**src/rtl/rgb_to_ycbcr_pkg.sv**
```systemverilog
// rtl/rgb_to_ycbcr_pkg.sv - BT.601 coefficients, offsets and packing modes for rgb_to_ycbcr
package rgb_to_ycbcr_pkg;

  localparam int PIPE_LAT = 3;

  // Q8 coefficients; each row sums to 256 so every result stays within 8 bits
  localparam logic [7:0] COEF_Y_R  = 8'd77;
  localparam logic [7:0] COEF_Y_G  = 8'd150;
  localparam logic [7:0] COEF_Y_B  = 8'd29;
  localparam logic [7:0] COEF_CB_R = 8'd43;
  localparam logic [7:0] COEF_CB_G = 8'd85;
  localparam logic [7:0] COEF_CB_B = 8'd128;
  localparam logic [7:0] COEF_CR_R = 8'd128;
  localparam logic [7:0] COEF_CR_G = 8'd107;
  localparam logic [7:0] COEF_CR_B = 8'd21;

  localparam logic [15:0] CHROMA_OFFSET = 16'd32768;

  localparam int OUT_MODE_GRAY  = 0;
  localparam int OUT_MODE_YCBCR = 1;

  typedef struct packed {
    logic vsync;
    logic href;
    logic clken;
  } sync_t;

  function automatic logic [15:0] mul8(input logic [7:0] a, input logic [7:0] k);
    return {8'd0, a} * {8'd0, k};
  endfunction

endpackage

```
**src/rtl/sync_delay.sv**
```systemverilog
// rtl/sync_delay.sv - N-stage shift register for the frame sync bundle
module sync_delay #(
  parameter int N = 3,
  parameter int W = 3
) (
  input  logic         clk,
  input  logic         rst_n,
  input  logic [W-1:0] din,
  output logic [W-1:0] dout
);

  logic [W-1:0] stage [N];

  always_ff @(posedge clk or negedge rst_n) begin
    if (!rst_n) begin
      for (int i = 0; i < N; i++) stage[i] <= '0;
    end else begin
      stage[0] <= din;
      for (int i = 1; i < N; i++) stage[i] <= stage[i-1];
    end
  end

  assign dout = stage[N-1];

endmodule

```
**src/rtl/rgb_to_ycbcr.sv**
```systemverilog
// rtl/rgb_to_ycbcr.sv - 3-stage RGB888 to BT.601 YCbCr converter with aligned frame sync
module rgb_to_ycbcr
  import rgb_to_ycbcr_pkg::*;
#(
  parameter int OUT_MODE = OUT_MODE_GRAY
) (
  input  logic        sys_clk,
  input  logic        sys_rst_n,
  input  logic        per_frame_vsync,
  input  logic        per_frame_href,
  input  logic        per_frame_clken,
  input  logic [23:0] pix_data_in,
  output logic [23:0] gray_data,
  output logic        post_frame_vsync,
  output logic        post_frame_href,
  output logic        post_frame_clken
);

  logic [7:0] r, g, b;
  assign b = pix_data_in[23:16];
  assign g = pix_data_in[15:8];
  assign r = pix_data_in[7:0];

  logic [15:0] y_r_p, y_g_p, y_b_p;
  logic [15:0] cb_r_p, cb_g_p, cb_b_p;
  logic [15:0] cr_r_p, cr_g_p, cr_b_p;
  logic [15:0] y_sum, cb_sum, cr_sum;
  logic [7:0]  y_q, cb_q, cr_q;

  always_ff @(posedge sys_clk or negedge sys_rst_n) begin
    if (!sys_rst_n) begin
      y_r_p  <= '0;
      y_g_p  <= '0;
      y_b_p  <= '0;
      cb_r_p <= '0;
      cb_g_p <= '0;
      cb_b_p <= '0;
      cr_r_p <= '0;
      cr_g_p <= '0;
      cr_b_p <= '0;
    end else begin
      y_r_p  <= mul8(r, COEF_Y_R);
      y_g_p  <= mul8(g, COEF_Y_G);
      y_b_p  <= mul8(b, COEF_Y_B);
      cb_r_p <= mul8(r, COEF_CB_R);
      cb_g_p <= mul8(g, COEF_CB_G);
      cb_b_p <= mul8(b, COEF_CB_B);
      cr_r_p <= mul8(r, COEF_CR_R);
      cr_g_p <= mul8(g, COEF_CR_G);
      cr_b_p <= mul8(b, COEF_CR_B);
    end
  end

  // Positive term plus offset first: it never exceeds 65408 and always covers
  // the two subtracted products, so 16-bit arithmetic neither wraps nor underflows.
  always_ff @(posedge sys_clk or negedge sys_rst_n) begin
    if (!sys_rst_n) begin
      y_sum  <= '0;
      cb_sum <= '0;
      cr_sum <= '0;
    end else begin
      y_sum  <= y_r_p + y_g_p + y_b_p;
      cb_sum <= cb_b_p + CHROMA_OFFSET - cb_r_p - cb_g_p;
      cr_sum <= cr_r_p + CHROMA_OFFSET - cr_g_p - cr_b_p;
    end
  end

  always_ff @(posedge sys_clk or negedge sys_rst_n) begin
    if (!sys_rst_n) begin
      y_q  <= '0;
      cb_q <= '0;
      cr_q <= '0;
    end else begin
      y_q  <= y_sum[15:8];
      cb_q <= cb_sum[15:8];
      cr_q <= cr_sum[15:8];
    end
  end

  logic unused_frac;
  assign unused_frac = ^{y_sum[7:0], cb_sum[7:0], cr_sum[7:0]};

  sync_t sync_in, sync_out;
  assign sync_in = '{vsync: per_frame_vsync, href: per_frame_href, clken: per_frame_clken};

  sync_delay #(
    .N (PIPE_LAT),
    .W ($bits(sync_t))
  ) u_sync_delay (
    .clk   (sys_clk),
    .rst_n (sys_rst_n),
    .din   (sync_in),
    .dout  (sync_out)
  );

  assign post_frame_vsync = sync_out.vsync;
  assign post_frame_href  = sync_out.href;
  assign post_frame_clken = sync_out.clken;

  logic [23:0] packed_pix;
  generate
    if (OUT_MODE == OUT_MODE_YCBCR) begin : g_ycbcr
      assign packed_pix = {y_q, cb_q, cr_q};
    end else begin : g_gray
      assign packed_pix = {y_q, y_q, y_q};
    end
  endgenerate

  assign gray_data = (sync_out.href && sync_out.clken) ? packed_pix : 24'h000000;

endmodule

```
**config.mk**
```make
export PLATFORM = asap7
export DESIGN_NAME = rgb_to_ycbcr
export DESIGN_NICKNAME = d
export VERILOG_FILES = /design/src/rtl/rgb_to_ycbcr_pkg.sv /design/src/rtl/sync_delay.sv /design/src/rtl/rgb_to_ycbcr.sv
export SDC_FILE = /design/constraint.sdc
export NUM_CORES = 1
export LEC_CHECK = 0
export ABC_AREA = 0
export CORE_ASPECT_RATIO = 0.7
export CORE_MARGIN = 1
export CORE_UTILIZATION = 60
export CORNER = BC
export CTS_BUF_LIST = BUFx8_ASAP7_75t_R
export CTS_CLUSTER_SIZE = 8
export DETAILED_ROUTE_END_ITERATION = 6
export DONT_BUFFER_PORTS = 1
export PLACE_DENSITY_LB_ADDON = 0.3
export SLEW_MARGIN = 30
export SYNTH_ARGS = -nofsm -noshare
export SYNTH_HDL_FRONTEND = slang
export SYNTH_SLANG_ARGS = --single-unit
```
**constraint.sdc**
```tcl
# times in ps, capacitances in fF
create_clock -name sys_clk -period 660 [get_ports sys_clk]
set_clock_uncertainty 10 [all_clocks]
set_input_delay 132 -clock sys_clk [delete_from_list [all_inputs] [get_ports sys_clk]]
set_output_delay 132 -clock sys_clk [all_outputs]
set_load 0.5 [all_outputs]
```
Word level (Yosys, flattened, before mapping)
Index checks and enable logic that the tools add are counted.
- register bits: 76
- input port bits: 29
- output and inout port bits: 27
- logic and storage cells: 15
- add/subtract/negate cells: 2
- $mul: 3
- muxes and demuxes: 1
- reduce and logical (&&, ||, !) cells: 1
- operators with widths (operator ; number):
    multiplier 8 x 7 -> 15 bit, second input constant ; 2
    2-to-1 mux 24 bit ; 1
    adder 15 x 16 -> 16 bit ; 1
    adder 16 x 13 -> 16 bit ; 1
    multiplier 8 x 5 -> 13 bit, second input constant ; 1
    logical AND 1 bit ; 1

Logic depth before layout (Yosys ltp)
Gate-level depths: netlist of run 1.
- word-level depth: 2
- gate-level depth with buffers: 14
- mapped depth without buffers: 13

By module
Synthesis of run 1 repeated with hierarchy kept, for this count alone.
- cell total of the unflattened synthesis: 612
- area total of the unflattened synthesis: 84.272 sq um
- by module, submodules not included (module ; times used ; cells each ; area an instance (sq um) ; seq. area each (sq um)):
    rgb_to_ycbcr ; 1 ; 590 ; 79.942 ; 22.366
    sync_delay ; 1 ; 22 ; 4.330 ; 3.412

Least setup slack after synthesis of run 1
No wires, ideal clock.
- kind: input to register
- start: input pix_data_in[14]
- end: register y_g_p[13]
- setup time: 14.7 ps
- data arrival time: 499.9 ps
- required time: 635.3 ps
- slack: 135.5 ps
- cell stages on the path: 13
- buffers on the path: 1
- cells stage by stage: BUFx2 > INVx1 > FAx1 > XNOR2x2 > FAx1 > OA211x2 > AO21x1 > MAJx2 > AO21x1 > AND3x1 > AO21x1 > AO21x1 > XNOR2x2
- longest elaborated chain between the ends: 1
- ends and longest elaborated chain (item ; RTL line ; text):
    from (decl) ; rgb_to_ycbcr.sv:12 ; input logic [23:0] pix_data_in,
    multiplier 8 x 7 -> 15 bit ; rgb_to_ycbcr_pkg.sv:29 ; return {8'd0, a} * {8'd0, k};
    to (signal assigned) ; rgb_to_ycbcr.sv:43 ; y_g_p <= mul8(g, COEF_Y_G);
    to (decl) ; rgb_to_ycbcr.sv:24 ; logic [15:0] y_r_p, y_g_p, y_b_p;
Every way passes these cells.

Worst setup path in the final report of run 1
Ends and elaborated chain as after synthesis.

==> summary.md, run 1 <==
| Metric | Value |
|---|---|
| Fin Setup TNS | `0 ps` |
| Status | `finished, final reports clean` |
| CP Capture Type | `register` |
| Die Span Y | `12.03 um` |
| Required time of the critical path | `676 ps` |
| P&R area growth vs syn | `4.092%` |
| DP HPWL | `1020 um` |
| Vias | `5,040` |
| Unrepaired setup endpoints after global routing | `no` |
| Max VDD drop | `5189 uV` |
| Crit path largest cell delay | `90 ps` |
| TritonRoute pass-1 iters | `4` |
| Initial Util | `62.23%` |
| Syn Std Cell Area | `86.23 um2` |
| Final net count | `740` |
| Number of gates resized after cts | `0` |
| Compound-Gate Fraction of Synth Area | `11.77%` |
| Final worst path period need | `488.8 ps` |
| Die W | `16.33 um` |
| Simple-gate share of the synthesized area | `16.60%` |
| Io pins | `56` |
| Antenna Nets Post-Route | `0` |
| Hold buffers post-CTS | `0` |
| Crit Path Max Fanout | `7` |
| Max Cap Violations | `0` |
| Area leader, netlist | `DFFASRHQNx1` |
| DRT Wirelength | `1235 um` |
| Final worst-path cycle share | `74.06%` |
| Yosys warns | `1` |
| Pint | `0.7038 mW` |
| Drt wl/cell | `1.651 um` |
| Overall power | `1.113 mW` |
| Diode count | `0` |
| Proportion of layout cells with a drive suffix above 1 | `31.66%` |
| Final hold violations | `0` |
| Postcts setup bufs | `0` |
| Die footprint | `196.4 um2` |
| Xor/xnor cell area share of the yosys netlist | `17.47%` |
| Setup violations, final | `0` |
| Average size of a mapped cell | `0.1362 um2` |
| Maximum clock path buffer count | `2` |
| Setup CP Type | `input port to register` |
| Worst-Skew Late Latency | `40 ps` |
| Pwr dens | `12,400 nW/um2` |
| Switching Fraction | `36.75%` |
| Worst slew margin | `58.40%` |
| Slew @ Worst Pin | `133.1 ps` |
| Synth top area share | `29.90%` |
| P_sw | `0.4090 mW` |
| Vias in the first global route | `4,845` |
| H-tree levels | `3` |
| Row cnt | `36` |
| Clock tree sinks | `68` |
| Hold Crit Class | `register to register` |
| CP most frequent cell | `AO21x1` |
| GRT Residual Overflow | `0` |
| Global-route wire length before repair | `2181 um` |
| Vias per inst | `6.738` |
| Largest net degree at the start of global routing | `69` |
| Worst-path clk slew | `13 ps` |
| Crit-path cells | `INVx1 -> FAx1 -> XNOR2x2 -> FAx1 -> OA211x2 -> AO21x1 -> MAJx2 -> AO21x1 -> AND3x1 -> AO21x1 -> AO21x1 -> XNOR2x2` |
| Area share of fa/ha/maj cells after synthesis | `14.34%` |
| Core area | `138.6 um2` |
| Register bit total from synthesis | `68` |
| Final GP Congestion | `0.5929` |
| Gate Count Post-Synth | `633` |
| Clock power frac | `11.4%` |
| CP max-delay cell | `FAx1` |
| Library cells used by synthesis | `43` |
| Area contributors post-synth | `DFFASRHQNx1 30%, FAx1 9.5%, XNOR2x2 9.3%` |
| CP Data Arrival Time | `505 ps` |
| CP startpoint kind | `input port` |
| DR iter-0 viols | `126` |
| Most frequent cells in the layout | `105 x INVx1, 68 x DFFASRHQNx1, 68 x TIEHIx1, 50 x XNOR2x2, 42 x AO21x1` |
| Async SR Flop Fraction | `100.0%` |
| Logic pwr share | `66.0%` |
| Top_reg_cell synth | `DFFASRHQNx1` |
| Share of the yosys chip area belonging to registers | `29.90%` |
| Main combinational cell family by area after synthesis | `XOR/XNOR gates` |
| Leakage Power | `54.18 nW` |
| Drt drc | `0` |
| Final Slew Violations | `0` |
| PortBufs | `0` |
| F_max | `2046 MHz` |
| CTS tree | `built` |
| Leading cell type in the layout, fill and taps excluded | `INVx1` |
| Flop pwr share | `22.5%` |
| Total GRT Usage | `8.156%` |
| CTS Buf Count | `9` |
| Root buffer cell | `BUFx8` |
## final cells by class
cell class | instances | area [um2]
clock buffers | 9 | 1.575
clock inverters | 7 | 0.5103
fillers | 729 | 48.81
inverters | 110 | 4.928
multi-input cells | 414 | 51.89
flip-flops and latches | 68 | 25.78
well taps | 72 | 2.100
tie cells | 68 | 2.974
## cell usage after synthesis (all sizes together), types with 3 or more instances
master       n
INV        110
DFFASRHQN   68
XNOR2       59
AO21        42
BUF         40
FA          40
AND3        34
XOR2        34
MAJ         32
AND2        30
NOR2        23
OA21        20
NAND2       19
OR2         15
OR3         14
AO221        8
OA211        7
OAI21        7
OR4          7
AND4         6
AND5         3
## flip-flops by register name, summed over array words and instances, names as in the netlist
signal              cells
u_sync_delay.stage      6
u_sync_delay.dout       3
y_r_p                  15
y_sum                   8
y_b_p                  13
y_g_p                  15
y_q                     8
## worst max-delay path, delay by kind of cell
| family | cells | cell delay, ps |
|---|---|---|
| fa+ha+maj | 3 | 177 |
| compound gates | 5 | 106 |
| xor+xnor | 2 | 54 |
| buf+inv | 1 | 21 |
| simple gates | 1 | 13 |
## per-layer routing
metal / global-route usage, % / vias to the layer above / routed length [um]
M1: - / 1918 / -
M2: 18.95 / 2809 / 453
M3: 15.98 / 276 / 621
M4: 3.441 / 37 / 131
M5: 1.696 / 0 / 28
M6: 0 / 0 / 0
M7: 0 / - / 0
## power by group through the flow
| stage | logic (mW) | clock network [mW] | registers [mW] |
|---|---|---|---|
| floorplan | 0.710 | 0 | 0.252 |
| global placement | 0.723 | 0 | 0.254 |
| detailed placement | 0.736 | 0 | 0.255 |
| CTS | 0.738 | 0.129 | 0.251 |
| global route | 0.766 | 0.134 | 0.253 |
| finish | 0.735 | 0.127 | 0.251 |
## final timing paths
kind	from	to	slack (ps)	cells past startpoint
worst max-delay path	pix_data_in[14]	y_g_p[13]$_DFF_PN0_	171	12
worst min-delay path	u_sync_delay.stage[6]$_DFF_PN0_	u_sync_delay.stage[3]$_DFF_PN0_	19	1
worst max register to register	y_g_p[3]$_DFF_PN0_	y_sum[15]$_DFF_PN0_	323	11
worst min register to register	u_sync_delay.stage[6]$_DFF_PN0_	u_sync_delay.stage[3]$_DFF_PN0_	19	1
max in group asynchronous	sys_rst_n	y_r_p[3]$_DFF_PN0_	553	0
min in group asynchronous	sys_rst_n	u_sync_delay.stage[5]$_DFF_PN0_	62	0
## cells by family (layout without fill, tap and decap cells)
kind of cell	Yosys count	after routing
other	1	68
AO/OA/AOI/OAI	95	95
flip-flops	68	68
adder cells (fa/ha/maj)	72	72
buffers and inverters	150	126
AND/OR/NAND/NOR	154	154
XOR/XNOR	93	93
## through the flow
stage / setup WS, ps / hold WS [ps] / utilization [%] / cells / instance area, um2
2_1_floorplan: 135.5 / 20.83 / - / 700 / 89.16
3_3_place_gp: 142.9 / 21.02 / 63.27 / 732 / 87.67
3_5_place_dp: 133.3 / 21.20 / 63.27 / 732 / 87.67
4_1_cts: 175.0 / 19.91 / 64.77 / 748 / 89.75
5_1_grt: 160.9 / 20.66 / 64.77 / 748 / 89.75
6_report: 171.2 / 19.00 / 64.77 / 748 / 89.75
(Power assumes the default switching activity.)
==> run 2, diff against run 1 <==
- clock period: 660 -> 470 ps (I/O delays scaled with it)
==> run 2 against run 1 <==
  * Flip-flop and latch count stayed put
  * Worst setup slack worse by 120 ps
  * Die area stayed put
  * Combinational power is 41% higher
==> summary.md, run 2 (same netlist as run 1, synthesis figures left out) <==
| Metric | Value |
|---|---|
| Status | `finished, final reports clean` |
| Total GRT Usage | `7.955%` |
| Drt drc | `0` |
| Fin Setup TNS | `0 ps` |
| DR iter-0 viols | `147` |
| DP HPWL | `1032 um` |
| CP startpoint | `pix_data_in[19]` |
| Hold buffers post-CTS | `0` |
| PortBufs | `0` |
| Min-delay src | `u_sync_delay.stage[4]$_DFF_PN0_` |
| Number of gates resized after cts | `0` |
| Die Span Y | `12.03 um` |
| M3 WL | `629 um` |
| Drt wl/cell | `1.666 um` |
| Unrepaired setup endpoints after global routing | `no` |
| Row cnt | `36` |
| H-tree levels | `3` |
| Most frequent cells in the layout | `104 x INVx1, 68 x DFFASRHQNx1, 68 x TIEHIx1, 50 x XNOR2x2, 42 x AO21x1` |
| Worst slew margin | `58.75%` |
| Crit path largest cell delay | `78 ps` |
| Initial Util | `62.23%` |
| Final Slew Violations | `0` |
| WHS | `19.93 ps` |
| Core area | `138.6 um2` |
| Max Cap Violations | `0` |
| Die footprint | `196.4 um2` |
| Max VDD drop | `8186 uV` |
| Final hold violations | `0` |
| Io pins | `56` |
| CP max-delay cell | `FAx1` |
| Proportion of layout cells with a drive suffix above 1 | `32.21%` |
| Hold Crit Class | `register to register` |
| Slew @ Worst Pin | `132.0 ps` |
| Global-route wire length before repair | `2109 um` |
| Final worst path period need | `414.3 ps` |
| Wl on M2 | `474 um` |
| Antenna Nets Post-Route | `0` |
| Reg area | `25.78 um2` |
| Utilization after layout | `65.15%` |
| Leakage Power | `54.63 nW` |
| Leading cell type in the layout, fill and taps excluded | `INVx1` |
| Non-Filler Instances | `752` |
| CP Capture Type | `register` |
| Final net count | `744` |
| CP startpoint kind | `input port` |
| Largest regs | `y_g_p (15), y_r_p (15), y_b_p (13)` |
| Crit Path Max Fanout | `7` |
| Die W | `16.33 um` |
| GRT Residual Overflow | `0` |
| M4 WL | `120 um` |
| Worst-Skew Late Latency | `41 ps` |
| Final GP Congestion | `0.6011` |
| F_max | `2414 MHz` |
| CP Data Arrival Time | `430 ps` |
| TritonRoute pass-1 iters | `4` |
| Vias in the first global route | `4,735` |
| CTS tree | `built` |
| Final worst-path cycle share | `88.15%` |
| CTS Buf Count | `9` |
| Critical R2R Launch | `y_g_p[3]$_DFF_PN0_` |
| Cells after DPL | `736` |
| Vias per inst | `6.858` |
| Vias | `5,157` |
| DRT Wirelength | `1253 um` |
| Largest net degree at the start of global routing | `69` |
| Pwr dens | `17,480 nW/um2` |
| Root buffer cell | `BUFx8` |
| Crit-path cells | `INVx1 -> FAx1 -> XNOR2x2 -> FAx1 -> INVx1 -> FAx1 -> MAJx2 -> MAJx2 -> AO21x1 -> MAJx2 -> XOR2x2` |
| Postcts setup bufs | `0` |
| Maximum clock path buffer count | `2` |
| Diode count | `0` |
| Combined area of the multi-input logic cells | `51.89 um2` |
| Setup violations, final | `0` |
| Clock tree sinks | `68` |
| Setup CP Type | `input port to register` |
| FILL cells | `704` |
| Required time of the critical path | `486 ps` |
| Worst-path clk slew | `11 ps` |
| P&R area growth vs syn | `4.701%` |
==> run 2: cell types whose count changed in the layout (fill, tap and decap cells not counted), sizes merged <==
cell,change
INV,-1
BUF,+5
==> run 2: critical path, delay by kind of cell <==
kind                       cells  cell delay [ps]
buffers and inverters          2               34
xor gates and xnor gates       2               58
adders and majority gates      6              225
AOI/OAI and AO/OA              1               17
==> run 2: final cells by class <==
class | instances | share of cell area (%)
flip-flops and latches | 68 | 28.55
multi-input cells | 414 | 57.48
clock inverters | 6 | 0.5168
clock buffers | 10 | 1.938
tie cells | 68 | 3.295
inverters | 110 | 5.507
repair buffers | 4 | 0.3876
well taps | 72 | 2.326
==> run 2: path summary, 6_finish.rpt <==
path	end	slack [ps]	cells after the start
hold / removal	u_sync_delay.dout[1]$_DFF_PN0_	20	1
setup / recovery	y_b_p[11]$_DFF_PN0_	56	11
setup reg to reg	y_sum[15]$_DFF_PN0_	131	11
hold reg to reg	u_sync_delay.dout[1]$_DFF_PN0_	20	1
max in group asynchronous	y_g_p[7]$_DFF_PN0_	396	0
min in group asynchronous	u_sync_delay.dout[1]$_DFF_PN0_	25	0
==> run 2: layer usage <==
layer | vias up | global-route usage (%) | share of wire [%]
M7 | - | 0 | 0
M6 | 0 | 0 | 0
M5 | 0 | 1.614 | 2.3
M4 | 39 | 2.535 | 9.6
M3 | 278 | 15.95 | 50
M2 | 2916 | 18.82 | 38
M1 | 1924 | - | -
==> run 2: metrics by stage <==
stage | worst slack (ps) | cell area, um2 | power, mW
2_1_floorplan | 0.1668 | 89.24 | 1.350
3_3_place_gp | 22.99 | 88.06 | 1.378
3_5_place_dp | 13.34 | 88.06 | 1.396
4_1_cts | 55.14 | 90.28 | 1.584
5_1_grt | 45.63 | 90.28 | 1.633
6_report | 55.68 | 90.28 | 1.578
==> run 2: power by group <==
part	internal, mW	leakage [nW]	switching [mW]	total (mW)
logic	0.575	44.7	0.462	1.04
clock network	0.103	1.85	0.0861	0.189
registers	0.324	8.05	0.0280	0.352
==> run 3, diff against run 2 <==
- BUFFER_PORTS_ARGS: default -> -buffer_cell BUFx4_ASAP7_75t_R
- DONT_BUFFER_PORTS: 1 -> default
==> run 3 against run 2 <==
  * Largest power group unchanged
  * Clock-buffer cell count is 1 lower
  * Maximum frequency shrank 3.9%
  * Cell count grew 8.6%
  * Total power grew 3.0%
  * Largest cell class unchanged
  * Critical path type unchanged
  * Sequential share of layout area is 2.0 points lower
  * Non-clock buffer count rose by 65
  * Worst setup slack got worse by 17 ps
  * Register-to-register slack improved by 3 ps
  * Global-route usage grew 0.58 points
  * Worst hold slack worse by 0.16 ps
==> summary.md, run 3 (same netlist as run 1, synthesis figures left out) <==
| Metric | Value |
|---|---|
| WHS Path Cells | `1` |
| Leading cell type in the layout, fill and taps excluded | `INVx1` |
| CP most frequent cell | `FAx1` |
| Min-delay src | `u_sync_delay.stage[3]$_DFF_PN0_` |
| Final hold violations | `0` |
| Diode count | `0` |
| Crit Path Max Fanout | `6` |
| PortBufs | `55` |
| Core area | `138.6 um2` |
| Status | `finished, final reports clean` |
| Switching Fraction | `37.06%` |
| Die Span Y | `12.03 um` |
| Initial Util | `62.23%` |
| CP max-delay cell | `FAx1` |
| CP startpoint kind | `input port` |
| Pwr dens | `16,770 nW/um2` |
| FILL cells | `700` |
| Clock power frac | `11.4%` |
| FF-to-FF setup slack | `134 ps` |
| Vias | `5,445` |
| Overall power | `1.625 mW` |
| CTS Buf Count | `9` |
| Setup violations, final | `0` |
| Largest regs | `y_g_p (15), y_r_p (15), y_b_p (13)` |
| Final worst-path cycle share | `91.76%` |
| Unrepaired setup endpoints after global routing | `no` |
| Final Slew Violations | `0` |
| Global-route wire length before repair | `2284 um` |
| Maximum clock path buffer count | `2` |
| Fin Setup TNS | `0 ps` |
| Final worst path period need | `431.3 ps` |
| TritonRoute pass-1 iters | `4` |
| Vias in the first global route | `5,153` |
| Proportion of layout cells with a drive suffix above 1 | `38.26%` |
| Critical R2R Launch | `y_g_p[3]$_DFF_PN0_` |
| Io pins | `56` |
| H-tree levels | `3` |
| CP startpoint | `pix_data_in[20]` |
| Vias per inst | `6.665` |
| Number of gates resized after cts | `0` |
| P_sw | `0.6023 mW` |
| Hold buffers post-CTS | `0` |
| Reg area | `25.78 um2` |
| CP Capture Type | `register` |
| Drt wl/cell | `1.574 um` |
| Slew @ Worst Pin | `175.9 ps` |
| Pint | `1.023 mW` |
| Cell count of the worst reg-to-reg path | `11` |
| Die W | `16.33 um` |
| Flop pwr share | `21.7%` |
| F_max | `2319 MHz` |
| GRT Residual Overflow | `0` |
| Leakage Power | `59.69 nW` |
| Layout Cell Area excl Fill | `96.93 um2` |
| Largest net degree at the start of global routing | `69` |
| Root buffer cell | `BUFx8` |
| Most frequent cells in the layout | `103 x INVx1, 68 x DFFASRHQNx1, 68 x TIEHIx1, 55 x BUFx4, 50 x XNOR2x2` |
| Worst-Skew Late Latency | `41 ps` |
| Postcts setup bufs | `0` |
| Logic pwr share | `66.9%` |
| Row cnt | `36` |
| Total GRT Usage | `8.533%` |
| Final GP Congestion | `0.6012` |
| FF-to-FF End | `y_sum[15]$_DFF_PN0_` |
| Crit-path cells | `BUFx4 -> INVx1 -> BUFx3 -> FAx1 -> XNOR2x2 -> FAx1 -> AO221x1 -> OA211x2 -> MAJx2 -> AO21x1 -> AND3x1 -> OA21x2` |
| Antenna Nets Post-Route | `0` |
| Clock tree sinks | `68` |
| Worst slew margin | `45.05%` |
| Final net count | `809` |
| Hold endpoint | `u_sync_delay.dout[0]$_DFF_PN0_` |
| CP Data Arrival Time | `447 ps` |
| Required time of the critical path | `486 ps` |
| Crit path largest cell delay | `86 ps` |
| Utilization after layout | `69.95%` |
| Crit path max-delay family | `adder cells` |
| DRT Wirelength | `1286 um` |
| Buffers & Inverters on Critical Path | `3` |
| DP HPWL | `1070 um` |
| Placed standard-cell area | `94.55 um2` |
| CTS tree | `built` |
| Hold Crit Class | `register to register` |
| Max Cap Violations | `0` |
| Setup CP Type | `input port to register` |
| Drt drc | `0` |
| DR iter-0 viols | `115` |
| P&R area growth vs syn | `12.41%` |
| Worst-path clk slew | `13 ps` |
| Die footprint | `196.4 um2` |
| Max VDD drop | `8099 uV` |
| Combined area of the multi-input logic cells | `51.89 um2` |
-- run 3: cell count changes in the layout (fill, tap and decap cells not counted), sizes merged --
cell	previous run	this run
CKINVDC	0	1
BUF	14	78
-- run 3: power by group through the flow --
stage,Sequential (mW),Combinational [mW],Clock [mW]
after floorplan,0.354,0.997,0
after global placement,0.357,1.07,0
after detailed placement,0.358,1.09,0
after CTS,0.353,1.09,0.188
after global routing,0.356,1.13,0.196
final,0.352,1.09,0.186
-- run 3: metrics by stage --
step / setup slack [ps] / std cells / hold slack, ps
floorplan: 0.1668 / 700 / 20.83
global placement: 5.748 / 801 / 20.95
detailed placement: -1.687 / 801 / 21.11
CTS: 39.03 / 817 / 19.71
global route: 24.54 / 817 / 20.35
finish: 38.73 / 817 / 19.77
-- run 3: layer usage --
layer  routed length (um)  track usage, %
M4                    129           2.636
M2                    487           20.72
M7                      0               0
M6                      0               0
M5                     28           1.986
M3                    641           16.58
-- run 3: layout make-up --
cell class	count	area share, %
sequential	68	26.59
clock inverter	7	0.8273
tie	68	3.069
multi-input combinational	414	53.53
inverter	110	5.129
tap	72	2.166
timing repair buffer	69	7.055
clock buffer	9	1.625
-- run 3: worst max-delay path by stage --
stage / end / cells after the start
2_1_floorplan: y_g_p[13]$_DFF_PN0_ / 14
3_3_place_gp: y_b_p[12]$_DFF_PN0_ / 12
3_5_place_dp: y_b_p[12]$_DFF_PN0_ / 12
4_1_cts: y_b_p[12]$_DFF_PN0_ / 12
5_1_grt: y_b_p[12]$_DFF_PN0_ / 12
6_report: y_b_p[12]$_DFF_PN0_ / 12
